===== config.mk =====
export PLATFORM = asap7
export DESIGN_NAME = bit_serial_counter
export DESIGN_NICKNAME = d
export VERILOG_FILES = /design/src/rtl/bit_serial_counter.sv
export SDC_FILE = /design/constraint.sdc
export NUM_CORES = 1
export LEC_CHECK = 0
export ABC_AREA = 1
export BUFFER_PORTS_ARGS = -buffer_cell BUFx2_ASAP7_75t_R
export CAP_MARGIN = 25
export CORE_MARGIN = 1
export CORE_UTILIZATION = 35
export CORNER = WC
export CTS_BUF_LIST = BUFx16f_ASAP7_75t_R
export DETAILED_ROUTE_END_ITERATION = 6
export GPL_ROUTABILITY_DRIVEN = 0
export PLACE_DENSITY = 0.65
export SYNTH_ARGS = -nofsm -noshare
export SYNTH_HDL_FRONTEND = slang
export SYNTH_SLANG_ARGS = --single-unit

===== constraint.sdc =====
# times in ps, capacitances in fF
create_clock -name clk -period 757 [get_ports clk]
set_input_delay 75.7 -clock clk [delete_from_list [all_inputs] [get_ports clk]]
set_output_delay 75.7 -clock clk [all_outputs]
set_load 2 [all_outputs]

===== src/rtl/bit_serial_counter.sv =====
// bit_serial_counter: tick-driven up-counter with a latched terminal count.
// A start launches a sequence that advances on each effective step until the
// count matches the latched terminal value, then pulses done and goes idle.
// Optional feature macro: BIT_SERIAL_COUNTER_PRESCALE_EN. When defined, only
// every PRESCALE-th tick in RUN is an effective step.
module bit_serial_counter #(
  parameter int unsigned WIDTH    = 3,
  parameter int unsigned PRESCALE = 4
) (
  input  logic             clk,
  input  logic             rst,
  input  logic             start,
  input  logic             clear,
  input  logic             tick,
  input  logic [WIDTH-1:0] term,
  output logic [WIDTH-1:0] count,
  output logic             busy,
  output logic             one,
  output logic             zero,
  output logic             done
);

  typedef enum logic {
    IDLE = 1'b0,
    RUN  = 1'b1
  } state_t;

  state_t           state_q, state_d;
  logic [WIDTH-1:0] count_q, count_d;
  logic [WIDTH-1:0] term_q,  term_d;
  logic             done_q,  done_d;
  logic             step;

`ifdef BIT_SERIAL_COUNTER_PRESCALE_EN
  localparam int unsigned PW = (PRESCALE > 2) ? $clog2(PRESCALE) : 1;
  localparam logic [PW-1:0] PRESC_LAST = PW'(PRESCALE - 1);

  logic [PW-1:0] presc_q, presc_d;

  // Prescaler: counts ticks in RUN, fires a step on the PRESCALE-th one.
  always_comb begin
    presc_d = presc_q;
    step    = 1'b0;
    if (clear || start) begin
      presc_d = '0;
    end else if (tick && (state_q == RUN)) begin
      if (presc_q == PRESC_LAST) begin
        presc_d = '0;
        step    = 1'b1;
      end else begin
        presc_d = presc_q + 1'b1;
      end
    end
  end

  // Prescaler register.
  always_ff @(posedge clk) begin
    if (rst) presc_q <= '0;
    else     presc_q <= presc_d;
  end
`else
  // Every tick in RUN is an effective step.
  always_comb begin
    step = tick && (state_q == RUN);
  end
`endif

  // Next-state logic: priority clear > start > effective step.
  always_comb begin
    state_d = state_q;
    count_d = count_q;
    term_d  = term_q;
    done_d  = 1'b0;
    if (clear) begin
      state_d = IDLE;
      count_d = '0;
    end else if (start) begin
      state_d = RUN;
      count_d = '0;
      term_d  = term;
    end else if (step) begin
      if (count_q == term_q) begin
        state_d = IDLE;
        count_d = '0;
        done_d  = 1'b1;
      end else begin
        count_d = count_q + 1'b1;
      end
    end
  end

  // State and datapath registers with synchronous reset.
  always_ff @(posedge clk) begin
    if (rst) begin
      state_q <= IDLE;
      count_q <= '1;
      term_q  <= '0;
      done_q  <= 1'b0;
    end else begin
      state_q <= state_d;
      count_q <= count_d;
      term_q  <= term_d;
      done_q  <= done_d;
    end
  end

  // Output decodes of registered state.
  always_comb begin
    count = count_q;
    busy  = (state_q == RUN);
    done  = done_q;
    one   = &count_q;
    zero  = ~|count_q;
  end

endmodule


==> results of run 1 <==
layout by cell type, fill, tap and decap left out, drive strengths merged, types with 3 or more instances in the layout:
cell type  count
DFFHQN         8
INV           12
BUF           17
NOR2           6
XNOR2          3
OAI21          3
OA211          3
NAND2         10
state kept, by name, summed over array words and instances, names as in the netlist:
name	cells
busy	1
count	3
done	1
term_q	3
worst paths after layout:
kind / to / slack [ps] / depth (start not counted)
worst max register to register: count[2]$_SDFFE_PP1P_ / 485 / 4
worst min register to register: busy$_SDFFE_PP0P_ / 113 / 3
worst min-delay path: busy$_SDFFE_PP0P_ / 71 / 3
worst max-delay path: one / 411 / 3
metrics by stage:
stage | instances | hold slack [ps] | utilization | setup WS [ps] | area (sq um)
4_1_cts | 105 | 71.2 | 0.512 | 411 | 10.1
5_1_grt | 105 | 71.9 | 0.512 | 403 | 10.1
2_1_floorplan | 59 | 81.0 | - | 493 | 7.49
3_5_place_dp | 102 | 113 | 0.463 | 462 | 9.19
3_3_place_gp | 102 | 112 | 0.463 | 467 | 9.19
6_report | 105 | 71.2 | 0.512 | 411 | 10.1
power groups by stage:
stage	Combinational (W)	Clock, W	Sequential (W)
floorplan	0.00000576	0	0.0000116
global placement	0.00000698	0	0.0000117
detailed placement	0.00000698	0	0.0000117
CTS	0.00000703	0.0000266	0.0000115
global route	0.00000734	0.0000272	0.0000116
finish	0.00000696	0.0000264	0.0000115
cells in the mapped netlist (2+ instances only):
cell type,n,area share
DFFHQNx1,8,0.31
NAND2x1,8,0.093
INVx1,7,0.041
NOR2x1,4,0.047
BUFx3,3,0.035
OA211x2,3,0.047
OAI21x1,3,0.047
XNOR2x1,3,0.070
AND2x2,2,0.023
INVx2,2,0.016
INVx3,2,0.019
NAND2x2,2,0.039
NOR2x2,2,0.039
OA21x2,2,0.027
kinds of logic (layout without fill, tap and decap cells):
group / count (synthesis) / after routing / synth area share
AND/OR/NAND/NOR: 21 / 21 / 0.313
AO/OA/AOI/OAI: 11 / 11 / 0.161
XOR/XNOR: 4 / 4 / 0.0914
buffers and inverters: 15 / 29 / 0.123
flip-flops: 8 / 8 / 0.311
critical path, stage by stage, from the launching register on:
cell and delay [ps]:
DFFHQNx1 105, NOR2x1 45, AND2x2 40, BUFx2 32
routing by layer:
metal / share of wire / up-vias / GRT usage
M7: 0 / - / 0
M6: 0 / 0 / 0
M5: 0.044 / 0 / 0.0281
M4: 0.13 / 8 / 0.0265
M3: 0.40 / 26 / 0.0621
M2: 0.42 / 231 / 0.0808
M1: - / 203 / -
cell type report:
type / instances / area (sq um) / area share
clock buffers: 3 / 0.962 / 0.0948
well taps: 32 / 0.933 / 0.0920
multi-input cells: 36 / 4.24 / 0.418
flip-flops and latches: 8 / 2.33 / 0.230
inverters: 12 / 0.656 / 0.0647
repair buffers: 14 / 1.02 / 0.101
==> run summary, run 1 <==
Synth Flop Type: DFFHQNx1
Postcts setup bufs: 0
Peak Freq: 2890 MHz
Worst Max-Slew Pin Slew: 87.4 ps
Finish-stage setup viols: 0
Max FO, Critical Path: 5
Routed WL per cell: 1.08 microns
Die Area: 43.9 sq um
CP startpoint kind: register
Drt drc: 0
RSZ-0062 raised after global routing: no
Post-synthesis cell type count: 22
Critical path class: register to output port
Ys Warns: 1
# diodes: 0
Total grt overflow: 0
Largest net degree at the start of global routing: 8
CTS buffer count: 3
DP Wirelength: 91.1 microns
Hold-fix buffers, CTS: 0
Post-Syn Nets: 67
Int Power: 0.0000352 W
Final Max Tran Viols: 0
Average cell area after synthesis: 0.127 sq um
Root buffer cell: BUFx16f
Chip height: 6.63 microns
H-tree levels: 1
Longest Clk Path Bufs: 2
Status: finished, final reports clean
CP arrival: 270 ps
Clock Latency Late Sink: 48 ps
Routed vias: 468
Minimum clock period: 346 ps
Synth Cell Area: 7.49 sq um
Clock-pin slew of the registers on the worst-case setup and hold paths: 11 ps
First-pass GRT wire length: 199 microns
Drt first pass iters: 2
Seq cells post-synth: 8
Final wirelength: 113 microns
DRT M2 WL: 47 microns
PD cells: 4420 nW/um^2
Syn-to-layout area delta: 35.4%
Fin Setup TNS: 0 ps
Post-DR vias/cell: 4.46
Fin. Hold Viols: 0
Core Area: 19.8 sq um
CTS sink cnt: 8
Routed wl M4: 15 microns
Crit share post-route: 0.457
Reg power frac: 0.257
Mapped Cells: 59
DR WL M3: 45 microns
Max-cap viol count: 0
Ports: 15
Reg2Reg Launch Point: count[1]$_SDFFE_PP1P_
GRT Total Usage: 0.0392
Clk network pwr share: 0.588
Max_slew headroom: 0.727
Fin Clk Skew: 1.16 ps
Comb power frac: 0.155
# rows: 16
Leakage: 112 nW
Fraction of layout cells with a size suffix above 1: 0.493
Req. time, crit path: 681 ps
DRT iter0 DRCs: 5
Final Power: 0.0000449 W
Nets: 83
Hold WC Path Type: input port to register
Setup crit start: count[1]$_SDFFE_PP1P_
Fillers: 115
Vias in the first global route: 468
Die width: 6.63 microns
CP Capture Type: output port
ANT nets after route: 0
Sequential area share after synthesis: 0.311
Net Sw Frac: 0.214
Hold Startpoint: start
Resize count post-CTS: 0
CTS tree: built
Net Sw Power: 0.00000959 W
Peak supply drop: 1.87 mV
I/O Buffers: 14
Initial core utilization: 0.378
Async set or reset register ratio after synthesis: 0
(Power assumes the default switching activity.)
==> run 2, diff against run 1 <==
- ABC_AREA: 1 -> 0
- PLACE_DENSITY: 0.65 -> 0.68
- clock period: 757 -> 293 ps (I/O delays scaled with it)
==> run 2 against run 1 <==
Effect of this change:
- synthesized cell count shrank 12%
- register-to-register slack lost 480 ps
- combinational power is 140% higher
- power grew to 2.5 times the previous value
- via count rose by 13%
- sequential power increased by 150%
- clock power grew to 2.6 times the previous value
==> run summary, run 2 <==
ANT nets after route: 0
Minimum clock period: 293 ps
Top post-synthesis cells by count: 9 x INVx1, 8 x DFFHQNx1, 5 x NAND2x1
Most frequent cells in the layout: 20 x BUFx2, 8 x INVx1, 8 x DFFHQNx1
Synth Cell Area: 6.44 sq um
Longest Clk Path Bufs: 2
Fin Setup TNS: 0 ps
CTS buffer count: 3
Max_slew headroom: 0.817
Max-cap viol count: 0
Routed vias: 527
Reg2Reg Launch Point: count[1]$_SDFFE_PP1P_
Core Area: 17.1 sq um
Worst Max-Slew Pin Slew: 58.4 ps
Cell with the most instances after synthesis: INVx1
Peak Freq: 3420 MHz
Peak supply drop: 3.60 mV
Cell mode on critical path: BUFx3
Final Max Tran Viols: 0
Cell area after layout: 9.80 sq um
Ys Warns: 1
PD cells: 11,600 nW/um^2
Nets: 85
H-tree levels: 1
Total grt overflow: 0
Routed WL per cell: 1.24 microns
Max FO, Critical Path: 3
# rows: 15
Worst hold stages: 2
Crit share post-route: 0.999
Initial core utilization: 0.378
Commonest non-fill, non-tap cell in the layout: BUFx2
Crit-path cells: BUFx3 -> OR3x1 -> INVx1 -> BUFx3
Post-DR vias/cell: 5.02
Seq cells post-synth: 8
Drt drc: 0
Fin Clk Skew: 0.996 ps
Setup crit start: count[1]$_SDFFE_PP1P_
Hold Startpoint: clear
CP arrival: 263 ps
Status: finished, final reports clean
RSZ-0062 raised after global routing: yes
Hold WS: 3.34 ps
CP startpoint kind: register
Async set or reset register ratio after synthesis: 0
First-pass GRT wire length: 213 microns
Post-DP Area: 8.65 sq um
Synth top area share: 0.362
Area contributors post-synth: DFFHQNx1 36%, XNOR2x2 7.5%, NAND2x1 6.8%, INVx1 6.1%, AO21x1 5.4%
Req. time, crit path: 264 ps
Sequential area share after synthesis: 0.362
Critical path class: register to output port
Hold WC Path Type: input port to register
Area leader, netlist: DFFHQNx1
Hold-fix buffers, CTS: 0
# diodes: 0
Ports: 15
Average cell area after synthesis: 0.124 sq um
CTS tree: built
Syn-to-layout area delta: 52.0%
Leakage: 113 nW
CP Capture Type: output port
I/O Buffers: 14
DP Wirelength: 101 microns
Finish-stage setup viols: 0
Vias in the first global route: 504
Drt first pass iters: 3
CTS sink cnt: 8
Final wirelength: 130 microns
Max stage delay on crit path: 87 ps
DRT iter0 DRCs: 5
Root buffer cell: BUFx16f
Fillers: 99
Chip height: 6.29 microns
Die Area: 39.6 sq um
Mapped Cells: 52
Worst r2r path cells: 5
Fin. Hold Viols: 0
GRT Total Usage: 0.0436
Synth Flop Type: DFFHQNx1
Final worst slack: 0.364 ps
Post-Syn Nets: 60
Largest net degree at the start of global routing: 7
Die width: 6.29 microns
Post-synthesis cell type count: 18
Fraction of layout cells with a size suffix above 1: 0.533
CP max-delay cell: DFFHQNx1
Place WS: 0.505 ps
Final Power: 0.000114 W
Clock Latency Late Sink: 47 ps
Clock-pin slew of the registers on the worst-case setup and hold paths: 11 ps
-- run 2: cell types whose count changed in the layout (fill, tap and decap cells not counted), sizes merged, moves of 2 or more --
cell,delta
AO221,+2
AND3,+2
OAI21,-3
NAND2,-5
NOR2,-5
AO21,+2
INV,-3
AND4,+3
BUF,+9
-- run 2: timing repair --
| action | 4_1_cts | 5_1_grt |
|---|---|---|
| gates resized for setup | 2 | 0 |
| pin swaps | 0 | 0 |
| endpoints found under the setup margin | 1 | 3 |
| setup buffers | 3 | 0 |
-- run 2: layout make-up --
class / instances / area (sq um) / area share
Multi-Input combinational cell: 32 / 3.50 / 0.357
Sequential cell: 8 / 2.33 / 0.238
Timing Repair Buffer: 23 / 1.72 / 0.176
Clock buffer: 3 / 0.962 / 0.0982
Tap cell: 30 / 0.875 / 0.0893
Inverter: 9 / 0.408 / 0.0417
-- run 2: where the power goes --
group	internal, W	switching [W]	total, W
clock network	0.0000551	0.0000133	0.0000684
registers	0.0000272	0.00000120	0.0000285
logic	0.00000927	0.00000766	0.0000170
total	0.0000916	0.0000222	0.000114
-- run 2: layer usage --
metal | global-route usage | share of wire | wire (microns) | up-vias
M6 | 0 | 0 | 0 | 0
M7 | 0 | 0 | 0 | -
M5 | 0.0316 | 0.046 | 6 | 0
M2 | 0.0876 | 0.41 | 53 | 267
M4 | 0.0278 | 0.12 | 16 | 9
M3 | 0.0704 | 0.41 | 53 | 29
M1 | - | - | - | 222
-- run 2: cells by family after synthesis --
family,after synthesis,synth area share
buffers and inverters,12,0.0950
and+or+nand+nor,18,0.267
DFF,8,0.362
xor gates and xnor gates,3,0.0747
AOI/OAI and AO/OA,11,0.201
-- run 2: per-stage QoR --
step                instances   util
finish                    105  0.574
global route              105  0.574
CTS                       105  0.574
detailed placement        100  0.507
global placement          100  0.507
floorplan                  52      -
-- run 2: worst max-delay path: cells and delay by family (launching register included) --
| kind | cells | cell delay [ps] |
|---|---|---|
| buffers and inverters | 3 | 83 |
| flip-flops | 1 | 87 |
| AND/OR/NAND/NOR | 1 | 46 |
-- run 2: final timing paths --
check | endpoint | slack, ps
worst max register to register | count[1]$_SDFFE_PP1P_ | 6
worst max-delay path | one | 0.4
worst min register to register | term_q[1]$_SDFFE_PP0P_ | 130
worst min-delay path | busy$_SDFFE_PP0P_ | 3
